**src/rtl/weekly_alarm_pkg.sv**
```systemverilog
// Shared time limits, FSM state codes and a setting validity helper.
package weekly_alarm_pkg;

   localparam int SEC_MAX  = 59;
   localparam int MIN_MAX  = 59;
   localparam int HOUR_MAX = 23;
   localparam int WDAY_MAX = 6;

   typedef enum logic [1:0] {
      ST_IDLE  = 2'd0,
      ST_ARMED = 2'd1,
      ST_RING  = 2'd2,
      ST_SNZ   = 2'd3
   } state_t;

   // True when hh:mm is a legal time of day.
   function automatic logic hm_valid(input logic [4:0] hh, input logic [5:0] mm);
      return (hh <= 5'(HOUR_MAX)) && (mm <= 6'(MIN_MAX));
   endfunction

endpackage

```
**src/rtl/weekly_alarm_if.sv**
```systemverilog
// Time inputs, alarm programming, user controls and status outputs of the alarm.
interface weekly_alarm_if;

   logic [5:0] s;
   logic [5:0] m;
   logic [4:0] h;
   logic [2:0] w;
   logic       set_en;
   logic [4:0] set_h;
   logic [5:0] set_m;
   logic [6:0] set_wmask;
   logic       arm;
   logic       disarm;
   logic       snooze;
   logic       stop;
   logic       ring;
   logic       snoozing;
   logic       armed;
   logic [1:0] snooze_cnt;

   modport master (
      output s, m, h, w, set_en, set_h, set_m, set_wmask, arm, disarm, snooze, stop,
      input  ring, snoozing, armed, snooze_cnt
   );

   modport slave (
      input  s, m, h, w, set_en, set_h, set_m, set_wmask, arm, disarm, snooze, stop,
      output ring, snoozing, armed, snooze_cnt
   );

endinterface

```
**src/rtl/weekly_alarm_hm_add.sv**
```systemverilog
// Combinational hh:mm + minutes with minute carry and midnight wrap.
module hm_add
   import weekly_alarm_pkg::*;
(
   input  logic [4:0] h_in,
   input  logic [5:0] m_in,
   input  logic [5:0] add,
   output logic [4:0] h_out,
   output logic [5:0] m_out
);

   logic [6:0] m_sum;

   // Sum in 7 bits so the carry out of the minute field is never lost.
   always_comb begin
      m_sum = {1'b0, m_in} + {1'b0, add};
      h_out = h_in;
      m_out = m_sum[5:0];
      if (m_sum > 7'(MIN_MAX)) begin
         m_out = 6'(m_sum - 7'(MIN_MAX + 1));
         h_out = (h_in >= 5'(HOUR_MAX)) ? 5'd0 : h_in + 5'd1;
      end
   end

endmodule

```
**src/rtl/weekly_alarm.sv**
```systemverilog
// Weekly alarm: hh:mm + weekday-mask match against live time, ring/snooze FSM,
// snooze wake time and ring auto-stop timer.
module weekly_alarm
   import weekly_alarm_pkg::*;
#(
   parameter int SNOOZE_MIN = 5,
   parameter int RING_SEC   = 60,
   parameter int MAX_SNOOZE = 3
) (
   input logic           clk,
   input logic           rst,
   weekly_alarm_if.slave bus
);

   localparam logic [7:0] RING_LIM = 8'(RING_SEC);
   localparam logic [1:0] SNZ_LIM  = 2'(MAX_SNOOZE);
   localparam logic [5:0] SNZ_ADD  = 6'(SNOOZE_MIN);

   state_t     state, state_n;
   logic [4:0] alarm_h, wake_h, nxt_h;
   logic [5:0] alarm_m, wake_m, nxt_m;
   logic [6:0] wmask;
   logic [5:0] s_q;
   logic       match_q, wake_q;
   logic [7:0] timer, timer_n;
   logic [1:0] cnt, cnt_n;
   logic       wake_ld;
   logic       ring_q, snz_q, armed_q;

   logic match_c, wake_c, match_edge, wake_edge, tick;

   // Weekday is range-checked first so w==7 never selects a mask bit.
   assign match_c = (bus.s == 6'd0) && (bus.m == alarm_m) && (bus.h == alarm_h)
                  && (bus.w <= 3'(WDAY_MAX)) && wmask[bus.w];
   assign wake_c     = (bus.s == 6'd0) && (bus.m == wake_m) && (bus.h == wake_h);
   assign match_edge = match_c && !match_q;
   assign wake_edge  = wake_c && !wake_q;
   assign tick       = (bus.s != s_q);

   hm_add u_hm_add (
      .h_in  (bus.h),
      .m_in  (bus.m),
      .add   (SNZ_ADD),
      .h_out (nxt_h),
      .m_out (nxt_m)
   );

   // Next state, snooze count and ring timer; disarm overrides every state.
   always_comb begin
      state_n = state;
      cnt_n   = cnt;
      timer_n = timer;
      wake_ld = 1'b0;
      if (bus.disarm) begin
         state_n = ST_IDLE;
         cnt_n   = 2'd0;
         timer_n = 8'd0;
      end else begin
         case (state)
            ST_IDLE: if (bus.arm) state_n = ST_ARMED;
            ST_ARMED: if (match_edge) begin
               state_n = ST_RING;
               timer_n = 8'd0;
               cnt_n   = 2'd0;
            end
            ST_RING: begin
               if (bus.stop) begin
                  state_n = ST_ARMED;
                  cnt_n   = 2'd0;
               end else if (bus.snooze && (cnt < SNZ_LIM)) begin
                  state_n = ST_SNZ;
                  cnt_n   = cnt + 2'd1;
                  wake_ld = 1'b1;
               end else if (tick) begin
                  // A snooze refused at the limit falls through so the timer still runs.
                  if (timer + 8'd1 == RING_LIM) begin
                     state_n = ST_ARMED;
                     cnt_n   = 2'd0;
                     timer_n = 8'd0;
                  end else begin
                     timer_n = timer + 8'd1;
                  end
               end
            end
            ST_SNZ: begin
               if (bus.stop) begin
                  state_n = ST_ARMED;
                  cnt_n   = 2'd0;
               end else if (wake_edge) begin
                  state_n = ST_RING;
                  timer_n = 8'd0;
               end
            end
            default: state_n = ST_IDLE;
         endcase
      end
   end

   // State, counters and registered status outputs.
   always_ff @(posedge clk) begin
      if (rst) begin
         state   <= ST_IDLE;
         cnt     <= 2'd0;
         timer   <= 8'd0;
         ring_q  <= 1'b0;
         snz_q   <= 1'b0;
         armed_q <= 1'b0;
      end else begin
         state   <= state_n;
         cnt     <= cnt_n;
         timer   <= timer_n;
         ring_q  <= (state_n == ST_RING);
         snz_q   <= (state_n == ST_SNZ);
         armed_q <= (state_n != ST_IDLE);
      end
   end

   // Alarm setting, wake time and the edge/tick history registers.
   always_ff @(posedge clk) begin
      if (rst) begin
         alarm_h <= 5'd0;
         alarm_m <= 6'd0;
         wmask   <= 7'd0;
         wake_h  <= 5'd0;
         wake_m  <= 6'd0;
         s_q     <= 6'd0;
         match_q <= 1'b0;
         wake_q  <= 1'b0;
      end else begin
         if (bus.set_en && hm_valid(bus.set_h, bus.set_m)) begin
            alarm_h <= bus.set_h;
            alarm_m <= bus.set_m;
            wmask   <= bus.set_wmask;
         end
         if (wake_ld) begin
            wake_h <= nxt_h;
            wake_m <= nxt_m;
         end
         s_q     <= bus.s;
         match_q <= match_c;
         wake_q  <= wake_c;
      end
   end

   assign bus.ring       = ring_q;
   assign bus.snoozing   = snz_q;
   assign bus.armed      = armed_q;
   assign bus.snooze_cnt = cnt;

endmodule

```
**src/flat_wrapper.sv**
```systemverilog
// flat-port wrapper written by rule: the top's interface ports become plain ports
module weekly_alarm_flat import weekly_alarm_pkg::*;
#(
   parameter int SNOOZE_MIN = 5,
   parameter int RING_SEC   = 60,
   parameter int MAX_SNOOZE = 3
)
  (clk, rst, bus_s, bus_m, bus_h, bus_w, bus_set_en, bus_set_h, bus_set_m, bus_set_wmask, bus_arm, bus_disarm, bus_snooze, bus_stop, bus_ring, bus_snoozing, bus_armed, bus_snooze_cnt);
  weekly_alarm_if bus_i ();
  input logic clk;
  input logic rst;
  input wire logic [$bits(bus_i.s)-1:0] bus_s;
  input wire logic [$bits(bus_i.m)-1:0] bus_m;
  input wire logic [$bits(bus_i.h)-1:0] bus_h;
  input wire logic [$bits(bus_i.w)-1:0] bus_w;
  input wire logic [$bits(bus_i.set_en)-1:0] bus_set_en;
  input wire logic [$bits(bus_i.set_h)-1:0] bus_set_h;
  input wire logic [$bits(bus_i.set_m)-1:0] bus_set_m;
  input wire logic [$bits(bus_i.set_wmask)-1:0] bus_set_wmask;
  input wire logic [$bits(bus_i.arm)-1:0] bus_arm;
  input wire logic [$bits(bus_i.disarm)-1:0] bus_disarm;
  input wire logic [$bits(bus_i.snooze)-1:0] bus_snooze;
  input wire logic [$bits(bus_i.stop)-1:0] bus_stop;
  output wire logic [$bits(bus_i.ring)-1:0] bus_ring;
  output wire logic [$bits(bus_i.snoozing)-1:0] bus_snoozing;
  output wire logic [$bits(bus_i.armed)-1:0] bus_armed;
  output wire logic [$bits(bus_i.snooze_cnt)-1:0] bus_snooze_cnt;
  assign bus_i.s = bus_s;
  assign bus_i.m = bus_m;
  assign bus_i.h = bus_h;
  assign bus_i.w = bus_w;
  assign bus_i.set_en = bus_set_en;
  assign bus_i.set_h = bus_set_h;
  assign bus_i.set_m = bus_set_m;
  assign bus_i.set_wmask = bus_set_wmask;
  assign bus_i.arm = bus_arm;
  assign bus_i.disarm = bus_disarm;
  assign bus_i.snooze = bus_snooze;
  assign bus_i.stop = bus_stop;
  assign bus_ring = bus_i.ring;
  assign bus_snoozing = bus_i.snoozing;
  assign bus_armed = bus_i.armed;
  assign bus_snooze_cnt = bus_i.snooze_cnt;
  weekly_alarm #(.SNOOZE_MIN(SNOOZE_MIN), .RING_SEC(RING_SEC), .MAX_SNOOZE(MAX_SNOOZE)) u_core (.clk(clk), .rst(rst), .bus(bus_i));
endmodule
```
**config.mk**
```make
export PLATFORM = asap7
export DESIGN_NAME = weekly_alarm_flat
export DESIGN_NICKNAME = d
export VERILOG_FILES = /design/src/rtl/weekly_alarm_pkg.sv /design/src/rtl/weekly_alarm_if.sv /design/src/rtl/weekly_alarm_hm_add.sv /design/src/rtl/weekly_alarm.sv /design/src/flat_wrapper.sv
export SDC_FILE = /design/constraint.sdc
export NUM_CORES = 1
export LEC_CHECK = 0
export BUFFER_PORTS_ARGS = -buffer_cell BUFx2_ASAP7_75t_R
export CAP_MARGIN = 20
export CORE_MARGIN = 2.5
export CORE_UTILIZATION = 45
export CORNER = BC
export DETAILED_ROUTE_END_ITERATION = 8
export PLACE_DENSITY = 0.68
export RECOVER_POWER = 100
export REMOVE_ABC_BUFFERS = 1
export SLEW_MARGIN = 20
export SYNTH_ARGS = -nofsm -noshare
export SYNTH_HDL_FRONTEND = slang
export SYNTH_SLANG_ARGS = --single-unit
```
**constraint.sdc**
```tcl
# times in ps, capacitances in fF
create_clock -name clk -period 218 [get_ports clk]
set_input_delay 21.8 -clock clk [delete_from_list [all_inputs] [get_ports clk]]
set_output_delay 21.8 -clock clk [all_outputs]
set_load 5 [all_outputs]
```
==> results by stage, run 1 <==
Status:
- The flow ran to the end, and the final reports show no timing, DRC or antenna violations.

Routing:
- In this run the remaining antenna-violating nets after routing total 0.
- The post-detailed-route DRC marker count is 0.
- The per-cell routed wire length is 1.86 um.
- Summing over every cut layer, the via total after detailed routing is 3190.
- The detailed-routed wire length on M3 is 404 um.
- The detailed router finished its first iteration with 71 violations.
- Dividing the detail-routed via count by the number of cells gives 6.58.
- The routed wire length on M4 is 95 um.
- The detailed-routing iteration count for the pre-antenna-repair pass is 4.
- The M2 wire length is 344 um.
- The overall routed net length is 904 um.

Global routing:
- For this run the aggregate overflow at the end of global routing stands at 0.
- The total routing resource utilization after global routing is 4.80%.
- Entering global routing, the biggest net connects 31 pins.
- The first global-routing pass estimated 1.45 mm of wire.
- The number of global-route vias before repair is 3052.

STA:
- Setup violations remaining at the end of the flow were counted as 0.
- The final setup TNS is 0 ps.
- Headroom to the max-slew limit came out at 74.4%.
- The number of hold-slack violations in the final timing report is 0.
- Between clock sinks in the finished design, the worst skew comes to 5.72 ps.
- The maximum operating frequency is 4.72 GHz.
- The count of final max-slew check failures came to 0.
- The part of the cycle the worst path needs is 97.3%.
- The slew at the pin closest to its max-slew limit is 81.9 ps.
- Setup repair after global routing left no endpoint under its margin.
- The shortest period the worst path allows is 212 ps.

Floorplan:
- The initial core utilization is 46.4%.
- The chip width is 15.0 um.
- The die is 15.0 um tall.
- 50 I/O pins were placed.
- The cell row count is 36.
- The core box area is 96.6 um2.
- The floorplan step defined a die boundary enclosing 224 um2.

Synthesis:
- The area share of the largest cell type after synthesis is 33.8%.
- The number of different library cells used by synthesis comes to 37.
- The average instance in the mapped netlist occupies 0.134 um2.
- The most instantiated library cell after synthesis is DFFHQNx1.
- For this run, the number of Yosys warnings is 1.
- Counting flops with an async set or reset pin after synthesis yields a share of 0%.
- After synthesis the netlist holds a flip-flop and latch count of 52.
- The cell area after synthesis is 44.8 um2.
- In the synthesized netlist, the cells that appear most often are 52 x DFFHQNx1, 33 x OA211x2, 27 x NAND2x1.
- The largest area contributor in the netlist is DFFHQNx1.
- The cell count after synthesis came out at 334.
- Among all flip-flop cells after synthesis, the most frequent one is DFFHQNx1.
- The sequential fraction of the synthesis area is 33.8%.
- Ranked by total cell area, the synthesized netlist is headed by DFFHQNx1 34%, OA211x2 8.6%, XOR2x2 6.8%.

Job:
- Max-cap violations in this run came to 0.

Setup path:
- By startpoint and endpoint, the worst setup path is classified as reg2reg.
- STA classifies the critical path startpoint as a flop.
- The maximum fanout along the worst path is 4.
- STA puts the critical path data arrival time at 248 ps.
- STA classifies the critical path endpoint as a flop.
- For the worst setup path, the data required time is 254 ps.

Hold path:
- The path class of the tightest hold or removal check is in2reg.

Cells and area:
- The signed area change from the synthesized netlist to the final layout is 17.8%.
- For this run, the post-layout net count is 457.
- The antenna diode instance count is 0.
- Fill cells in the final layout number 515.
- The fraction of layout instances using a drive strength above 1 is 50.6%.

Pwr:
- The areal power density over the cells is 13400 mW/mm2.
- The worst-case IR drop observed on VDD is 0.00312 V.
- The total power after layout is 0.706 mW.
- Summed over all cells, the static leakage comes to 33.7 nW.

Clocking:
- The number of buffers created by CTS is 5.
- The number of sinks handled by clock tree synthesis is 52.
- The library cell used as clock root buffer is BUFx2.
- The level count of the clock H-tree is 2.
- The CTS clock-pin slew for the worst setup and hold paths is 37 ps.
- The clock tree buffer depth is 2.
- Once the clock tree was built, the setup fixing pass inserted 0 buffers.
- The CTS tree is built.
- The source-to-sink clock delay at the later pin of the worst-skew pair is 44 ps.

Placement:
- Routability-driven placement finished with a final weighted congestion of 0.574.
- Detailed placement finished with a half-perimeter wire length of 710 um.
- The number of buffers added on ports is 49.
==> final timing paths <==
kind,startpoint,slack (ps),depth (start not counted),end
setup / recovery,u_core.alarm_h[1],6,6,u_core.bus.ring
hold / removal,bus_s[2],2,3,u_core.s_q[2]
setup reg to reg,u_core.alarm_h[1],6,6,u_core.bus.ring
hold reg to reg,u_core.wake_h[3],43,1,u_core.wake_h[3]
==> cell families after synthesis <==
| kind of cell | share of synthesized area, % |
|---|---|
| AOI/OAI and AO/OA | 26.0 |
| xor gates and xnor gates | 11.7 |
| buffers and inverters | 6.57 |
| DFF | 33.8 |
| and+or+nand+nor | 22.0 |
==> layout make-up <==
class | instances | area, um2 | share of cell area, %
inverters | 25 | 1.09 | 2.07
repair buffers | 93 | 6.98 | 13.2
flip-flops and latches | 52 | 15.2 | 28.7
multi-input cells | 235 | 26.8 | 50.8
clock inverters | 1 | 0.102 | 0.193
well taps | 72 | 2.10 | 3.98
clock buffers | 7 | 0.510 | 0.967
==> metrics by stage <==
| step | cell area [um2] | utilization [%] | hold slack (ps) | setup WS [ps] | cells |
|---|---|---|---|---|---|
| 2_1_floorplan | 43.0 | - | 17.1 | 4.19 | 312 |
| 3_3_place_gp | 50.4 | 52.2 | 40.5 | 2.73 | 452 |
| 5_1_grt | 52.8 | 54.7 | 1.50 | 1.19 | 485 |
| 6_report | 52.8 | 54.7 | 2.32 | 5.98 | 485 |
| 3_5_place_dp | 50.4 | 52.2 | 40.9 | 0.986 | 452 |
| 4_1_cts | 52.8 | 54.7 | 1.18 | 0.752 | 485 |
==> critical path, cell delays in order, from the launching register on <==
cell	delay, ps
DFFHQNx1	46
XNOR2x2	27
OR4x1	23
OR5x1	34
OR3x2	35
AOI21x1	16
AND3x2	22
==> where the power goes <==
group / internal, mW / total, mW / leakage, nW / switching (mW)
registers: 0.372 / 0.382 / 8.47 / 0.0105
logic: 0.0901 / 0.158 / 24.9 / 0.0683
clock network: 0.0474 / 0.166 / 0.386 / 0.118
total: 0.509 / 0.706 / 33.7 / 0.197
==> flip-flops by register name, indices dropped and copies added, names as in the netlist <==
name / cells
u_core.timer: 8
u_core.wmask: 7
u_core.alarm_m: 6
u_core.s_q: 6
u_core.wake_m: 6
u_core.alarm_h: 5
u_core.wake_h: 5
u_core.bus.snooze_cnt: 2
u_core.state: 2
u_core.bus.armed: 1
u_core.bus.ring: 1
u_core.bus.snoozing: 1
u_core.match_q: 1
u_core.wake_q: 1
==> routing by layer <==
metal,vias up,GRT usage [%],share of wire [%]
M3,158,9.13,45
M7,-,0,0
M2,1682,9.82,38
M4,37,2.46,11
M6,0,0,0
M5,0,2.10,6.5
M1,1313,-,-
==> placed cells by master, fill, tap and decap left out, types with 2 or more instances in the layout <==
master / n
OA21x2: 11
AOI21x1: 9
BUFx2: 86
OR5x1: 2
XNOR2x1: 7
AO221x1: 3
NAND2x1: 26
XOR2x2: 19
XNOR2x2: 6
BUFx3: 14
AND5x1: 2
AND3x1: 14
AND4x1: 6
INVx1: 25
AND2x2: 18
OAI21x1: 13
DFFHQNx1: 52
AO21x1: 15
OR4x1: 7
OA31x2: 3
OA211x2: 33
NOR2x1: 9
OR2x2: 9
AO211x2: 3
OR3x1: 8
==> what timing repair did <==
item,in CTS,in global routing
endpoints found under the setup margin,0,5
hold buffers,25,0
gates resized for setup,0,2
endpoints found under the hold margin,26,0
No activity file was read; power rests on OpenSTA's default activity.
==> run 2, diff against run 1 <==
Settings changed: CORE_MARGIN 2.5 to 1.
Clock period 218 ps to 250 ps, I/O delays scaled along.
==> run 2 against run 1 <==
Critical path depth unchanged. Largest power group unchanged. Final cell count shrank 2.7%. Design area is 1.4% lower. Sequential share of layout area up 0.41 points. Fmax shrank 4.9%.
==> results by stage, run 2 (synthesized netlist as in run 1, its figures left out) <==
Hold path:
- The hold path startpoint is bus_disarm.
- The instance count along the most critical hold path is 3 (unchanged).
- The path with the worst hold slack has its endpoint at u_core.state[0].
- The class of the most critical hold timing path is in2reg.

Routing:
- The M2 wire length is 320 um (-7.0%).
- The detailed-routed wire length on M3 is 394 um (-2.5%).
- The via count of the routed design is 3132 (-1.8%).
- The post-detailed-route DRC marker count came to 0 (unchanged).
- The count of antenna-violating nets left after detailed routing is 0 (unchanged).
- The routed wire length on M4 was 65 um (-32%).
- The via density per instance was 6.64 (+0.89%).
- The per-cell routed wire length is 1.72 um (-7.9%).
- The detailed-routing iteration count for the pre-antenna-repair pass is 4 (unchanged).
- The detailed router's first-iteration violation count was 87 (+23%).
- The overall routed net length is 810 um (-10%).

Cells and area:
- In the final layout, the registers with the most flip-flops are u_core.timer: 8 flops, u_core.wmask: 7 flops.
- The net count of the finished layout is 444 (-2.8%).
- Leaving out fill and tap cells, the most frequent cells in the layout are 82 x BUFx2, 52 x DFFHQNx1, 33 x OA211x2.
- The number of flip-flops in the largest register came to 8 (unchanged).
- The antenna diode instance count is 0 (unchanged).
- From synthesis to final layout, the design area changed by 16.1%.
- The register with the most flip-flops is u_core.timer.
- The fraction of layout instances using a drive strength above 1 is 48.5% (-2.1 points).
- The number of non-filler instances in the completed layout is 472 (-2.7%).
- The most common cell after layout, fill and taps aside is BUFx2.
- The final core utilization is 53.9% (-0.77 points).

Floorplan:
- The height of the chip was 12.0 um (-20%).
- The core box area was 96.6 um2 (unchanged).
- The I/O pin count is 50 (unchanged).
- The cell row count came to 36 (unchanged).
- The overall die area is 144 um2 (-36%).
- The chip width is 12.0 um (-20%).
- The initial core utilization came to 46.4% (unchanged).

Global routing:
- The aggregate global routing overflow was 0 (unchanged).
- The total routing resource utilization after global routing came to 6.78% (+2.0 points).
- The pin count of the biggest net entering global routing is 33 (+6.5%).
- The first-pass GRT wire length is 1.32 mm (-9.2%).
- The number of global-route vias before repair is 2947 (-3.4%).

Clocking:
- The total of cells resized after clock tree synthesis came to 0 (unchanged).
- The number of buffers created by CTS is 5 (unchanged).
- The source-to-sink clock delay at the later pin of the worst-skew pair was 44 ps (about the same).
- The clock tree buffer depth is 2 (unchanged).
- The library cell used as clock root buffer is BUFx2.
- The number of hold-repair buffers added at the cts stage is 21 (-16%).
- The level count of the clock H-tree is 2 (unchanged).
- The number of sinks handled by clock tree synthesis is 52 (unchanged).
- TritonCTS built the clock tree.
- The number of buffers added for setup after CTS is 0 (unchanged).
- The CTS clock-pin slew for the worst setup and hold paths was 37 ps (about the same).

Setup path:
- The endpoint of the worst-slack reg-to-reg timing path is u_core.bus.ring.
- The worst stage delay on the critical path is 51 ps (+5 ps).
- The startpoint type of the worst setup path is a flop.
- The required time reported for the critical path endpoint is 285 ps (+31 ps).
- The slowest stage of the critical path is the DFFHQNx1 cell.
- The reg-to-reg setup timing slack was 27 ps (+21 ps).
- The signal on the critical path passes through XNOR2x1, OR4x1, OR5x1, OR3x1, NAND2x1, AND3x2.
- The startpoint of the lowest-slack register-to-register path is u_core.alarm_h[3].
- The logic depth of the worst register-to-register path came to 6 (unchanged).
- The critical path arrival is 258 ps (+10 ps).
- The worst setup path is captured at a flop.
- The maximum fanout along the worst path is 4 (unchanged).
- The class of the most critical setup path is reg2reg.

STA:
- The part of the cycle the worst path needs came to 89.2% (-8.1 points).
- The count of final max-slew check failures came to 0 (unchanged).
- Setup repair after global routing left no endpoint under its margin.
- The count of final setup violators came to 0 (unchanged).
- The shortest period the worst path allows is 223 ps (+11.0 ps).
- The maximum operating frequency was 4.48 GHz (-4.9%).
- The number of hold-slack violations in the final timing report is 0 (unchanged).
- The worst slack on hold paths is 5.21 ps (+2.89 ps).
- The final setup TNS is 0 ps (unchanged).
- The relative max-transition margin is 58.2% (-16 points).
- The setup clock skew after layout was 5.38 ps (-0.343 ps).
- The slew at the pin closest to its max-slew limit was 134 ps (+52.0 ps).

Placement:
- The placer congestion estimate is 0.582 (+1.5%).
- The cell count after placement is 439 (-2.9%).
- The estimated wirelength of the detail-placed design is 627 um (-12%).
- The number of buffers added on ports is 49 (unchanged).

Pwr:
- The clock share of power is 31.8% (+8.3 points).
- The areal power density over the cells was 13100 mW/mm2 (-1.9%).
- The portion of total power attributed to sequential cells is 48.8% (-5.3 points).
- The share of power burned in combinational logic is 19.4% (-3.0 points).
- The switching power as a share of total power is 25.4% (-2.5 points).
- The cell internal power dissipation is 0.509 mW (about the same).
- The total power after layout was 0.683 mW (-3.3%).
- The static power due to leakage came to 32.9 nW (-2.3%).
- The net switching power is 0.174 mW (-12%).
- The maximum vdd ir drop came to 0.00503 V (+61%).

Status:
- The run finished with clean final reports.

Job:
- The number of maximum-capacitance violations was 0 (unchanged).
run 2: critical path: cells and delay by family, from the launching register on:
kind             cells  cell delay [ps]
AND/OR/NAND/NOR      5              142
flip-flops           1               51
XOR/XNOR             1               19
run 2: worst max path at each step:
stage	start	endpoint	cells past startpoint
6_report	u_core.alarm_h[3]	u_core.bus.ring	6
5_1_grt	u_core.alarm_h[1]	u_core.bus.ring	6
4_1_cts	u_core.alarm_h[1]	u_core.bus.ring	6
3_5_place_dp	bus_h[3]	u_core.timer[4]	7
3_3_place_gp	bus_h[3]	u_core.timer[4]	7
2_1_floorplan	u_core.state[1]	u_core.wake_h[0]	6
run 2: cell type report:
type | count | area (um2)
flip-flops and latches | 52 | 15.2
repair buffers | 80 | 5.88
clock inverters | 1 | 0.0729
multi-input cells | 235 | 26.7
clock buffers | 7 | 1.04
well taps | 72 | 2.10
fillers | 478 | 44.5
inverters | 25 | 1.09
run 2: routing by layer:
metal  GRT usage [%]  vias up  share of wire [%]
M7                 0        -                  0
M6                 0        0                  0
M5              2.16        0                3.7
M4              2.47       28                8.0
M3              13.5      142                 49
M2              14.9     1676                 40
M1                 -     1286                  -
run 2: through the flow:
stage | area, um2 | setup slack, ps
finish | 52.1 | 27.0
global route | 52.1 | 22.8
CTS | 51.8 | 30.8
detailed placement | 49.2 | 28.1
global placement | 49.2 | 31.3
floorplan | 43.0 | 36.2
run 2: power groups by stage:
stage               clock network (mW)  logic, mW  registers (mW)
floorplan                            0     0.0881           0.344
global placement                     0      0.123           0.345
detailed placement                   0      0.124           0.345
CTS                              0.219      0.131           0.334
global route                     0.227      0.138           0.335
finish                           0.217      0.132           0.334
==> run 3, diff against run 2 <==
Settings changed: REMOVE_ABC_BUFFERS 1 to unset.
==> run 3 against run 2 <==
Global-route usage grew 0.16 points. Hold slack got worse by 2.0 ps. Sequential share of layout area up 0.31 points. Die area unchanged. First-iteration DRC count fell by 17%.
==> results by stage, run 3 (synthesized netlist as in run 1, its figures left out) <==
Status:
- The flow ran to the end, and the final reports show no timing, DRC or antenna violations.

Global routing:
- The fraction of M3 tracks used by global routing is 13.2% (-0.31 points).
- The global routing M4 resource utilization is 2.14% (-0.33 points).
- The number of global-route vias before repair is 3016 (+2.3%).
- The total routing resource utilization after global routing is 6.94% (+0.16 points).
- The aggregate global routing overflow is 0 (unchanged).
- The busiest layer in global routing is M2.
- The pin count of the biggest net entering global routing was 33 (unchanged).
- The global-route track usage on M2 is 16.0% (+1.1 points).
- The first-pass GRT wire length came to 1.35 mm (+2.5%).

Cells and area:
- The number of non-filler instances in the completed layout is 470 (-0.42%).
- The register with the most flip-flops is u_core.timer.
- The fraction of layout instances using a drive strength above 1 is 48.2% (-0.26 points).
- The antenna diode instance count was 0 (unchanged).
- In the final layout, the registers with the most flip-flops are u_core.timer: 8 flops, u_core.wmask: 7 flops.
- Leaving out fill and tap cells, the most frequent cell in the layout is BUFx2.
- The number of flip-flops in the largest register is 8 (unchanged).
- The top cell types in the final layout, fill and taps aside, are 83 x BUFx2, 52 x DFFHQNx1, 33 x OA211x2.
- The total non-filler cell area in the finished layout is 51.5 um2 (-1.0%).
- The signed area change from the synthesized netlist to the final layout is 14.9%.
- The net count of the finished layout is 442 (-0.45%).

Placement:
- The estimated wirelength of the detail-placed design is 624 um (-0.51%).
- The placer congestion estimate was 0.547 (-6.0%).
- The number of buffers added on ports was 49 (unchanged).
- The total cell area at the placement stage is 49.1 um2 (-0.18%).
- The cell count after placement was 438 (-0.23%).

Routing:
- The via density per instance is 6.61 (-0.34%).
- The count of antenna-violating nets left after detailed routing is 0 (unchanged).
- The detailed router's first-iteration violation count is 72 (-17%).
- The overall routed net length is 809 um (-0.12%).
- The detailed-routing iteration count for the pre-antenna-repair pass came to 3 (-1).
- The per-cell routed wire length was 1.72 um (+0.30%).
- The post-detailed-route DRC marker count is 0 (unchanged).
- The via count of the routed design was 3108 (-0.77%).

Clocking:
- The number of buffers created by CTS is 5 (unchanged).
- TritonCTS built the clock tree.
- The source-to-sink clock delay at the later pin of the worst-skew pair is 43 ps (-2 ps).
- The number of sinks handled by clock tree synthesis is 52 (unchanged).
- The CTS clock-pin slew for the worst setup and hold paths is 34 ps (-3 ps).
- The library cell used as clock root buffer is BUFx2.
- The clock tree buffer depth is 2 (unchanged).
- The level count of the clock H-tree is 2 (unchanged).
- The total of cells resized after clock tree synthesis was 0 (unchanged).

STA:
- The final setup TNS is 0 ps (unchanged).
- The part of the cycle the worst path needs is 87.0% (-2.2 points).
- Setup repair after global routing left no endpoint under its margin.
- The slew at the pin closest to its max-slew limit was 108 ps (-25.7 ps).
- The maximum operating frequency is 4.60 GHz (+2.5%).
- The setup clock skew after layout is 4.42 ps (-0.955 ps).
- The count of final max-slew check failures was 0 (unchanged).
- The count of final setup violators came to 0 (unchanged).
- The shortest period the worst path allows is 218 ps (-5.48 ps).
- The relative max-transition margin was 66.2% (+8.0 points).
- The number of hold-slack violations in the final timing report is 0 (unchanged).
- The worst slack on hold paths came to 3.16 ps (-2.04 ps).

Pwr:
- The maximum vdd ir drop is 0.00366 V (-27%).
- The areal power density over the cells is 12200 mW/mm2 (-6.9%).
- The static power due to leakage is 32.4 nW (-1.8%).
- The total power after layout came to 0.629 mW (-7.9%).

Setup path:
- The worst setup path is of the reg2reg kind.
- The startpoint type of the worst setup path is a flop.
- The worst setup path is captured at a flop.
- The critical path arrival is 252 ps (-7 ps).
- The maximum fanout along the worst path is 4 (unchanged).
- The family with the most delay on the worst path is simple AND/OR/NAND/NOR gates.
- The number of buffers and inverters on the critical path is 0 (unchanged).
- Traced cell by cell, the critical path runs through XNOR2x2, OR4x1, OR5x1, OR3x1, NAND2x1, AND3x2.
- The endpoint of the worst-slack reg-to-reg timing path is u_core.bus.ring.
- The worst register-to-register path begins at u_core.alarm_h[1].
- The required time reported for the critical path endpoint came to 284 ps (about the same).
- The critical-path cell with the highest stage delay is DFFHQNx1.
- The worst stage delay on the critical path came to 47 ps (-4 ps).
- The logic depth of the worst register-to-register path is 6 (unchanged).
- The reg-to-reg setup timing slack came to 32 ps (+5 ps).

Floorplan:
- The initial core utilization is 46.4% (unchanged).
- The I/O pin count is 50 (unchanged).
- The overall die area is 144 um2 (unchanged).
- The core box area came to 96.6 um2 (unchanged).
- The cell row count is 36 (unchanged).
- The chip width is 12.0 um (unchanged).
- The height of the chip is 12.0 um (unchanged).

Hold path:
- The tightest min-delay check is of the in2reg type.
- The hold path startpoint is bus_set_h[3].
- The instance count along the most critical hold path is 2 (-1).
- The worst hold path terminates at u_core.alarm_h[3].

Synthesis:
- The number of nets in the synthesized netlist is 379.

Job:
- The number of maximum-capacitance violations is 0 (unchanged).
## run 3: worst max path at each step
stage | start | to | slack [ps] | depth (start not counted)
6_report | u_core.alarm_h[1] | u_core.bus.ring | 32 | 6
4_1_cts | u_core.alarm_h[1] | u_core.bus.ring | 35 | 6
3_5_place_dp | bus_h[1] | u_core.timer[3] | 33 | 7
2_1_floorplan | u_core.alarm_h[1] | u_core.bus.ring | 43 | 6
5_1_grt | u_core.alarm_h[1] | u_core.bus.ring | 25 | 6
3_3_place_gp | bus_h[1] | u_core.timer[3] | 34 | 7
## run 3: cell type report
type / count / area [um2]
fillers: 515 / 45.1
multi-input cells: 235 / 26.7
flip-flops and latches: 52 / 15.2
repair buffers: 78 / 5.70
well taps: 72 / 2.10
inverters: 25 / 1.09
clock buffers: 7 / 0.671
clock inverters: 1 / 0.0729
## run 3: timing repair
item | in CTS | in global routing
endpoints found under the hold margin | 22 | 3
setup endpoints to repair | 0 | 0
hold buffers | 21 | 3
setup buffers | 0 | 0
## run 3: stage by stage
step / util (%) / setup WS (ps)
5_1_grt: 53.3 / 25.0
3_5_place_dp: 50.8 / 32.7
2_1_floorplan: - / 43.0
6_report: 53.3 / 32.5
4_1_cts: 53.2 / 34.7
3_3_place_gp: 50.8 / 34.2
## run 3: metal layers
layer / wire, um / vias up / part of all wire [%]
M2: 324 / 1645 / 40
M6: 0 / 0 / 0
M4: 60 / 35 / 7.4
M1: - / 1284 / -
M3: 386 / 144 / 48
M7: 0 / - / 0
M5: 38 / 0 / 4.7
## run 3: power breakdown
group	leakage [nW]	switching (mW)	internal (mW)
combinational	23.3	0.0579	0.0738
clock	0.538	0.102	0.0622
sequential	8.47	0.00958	0.324
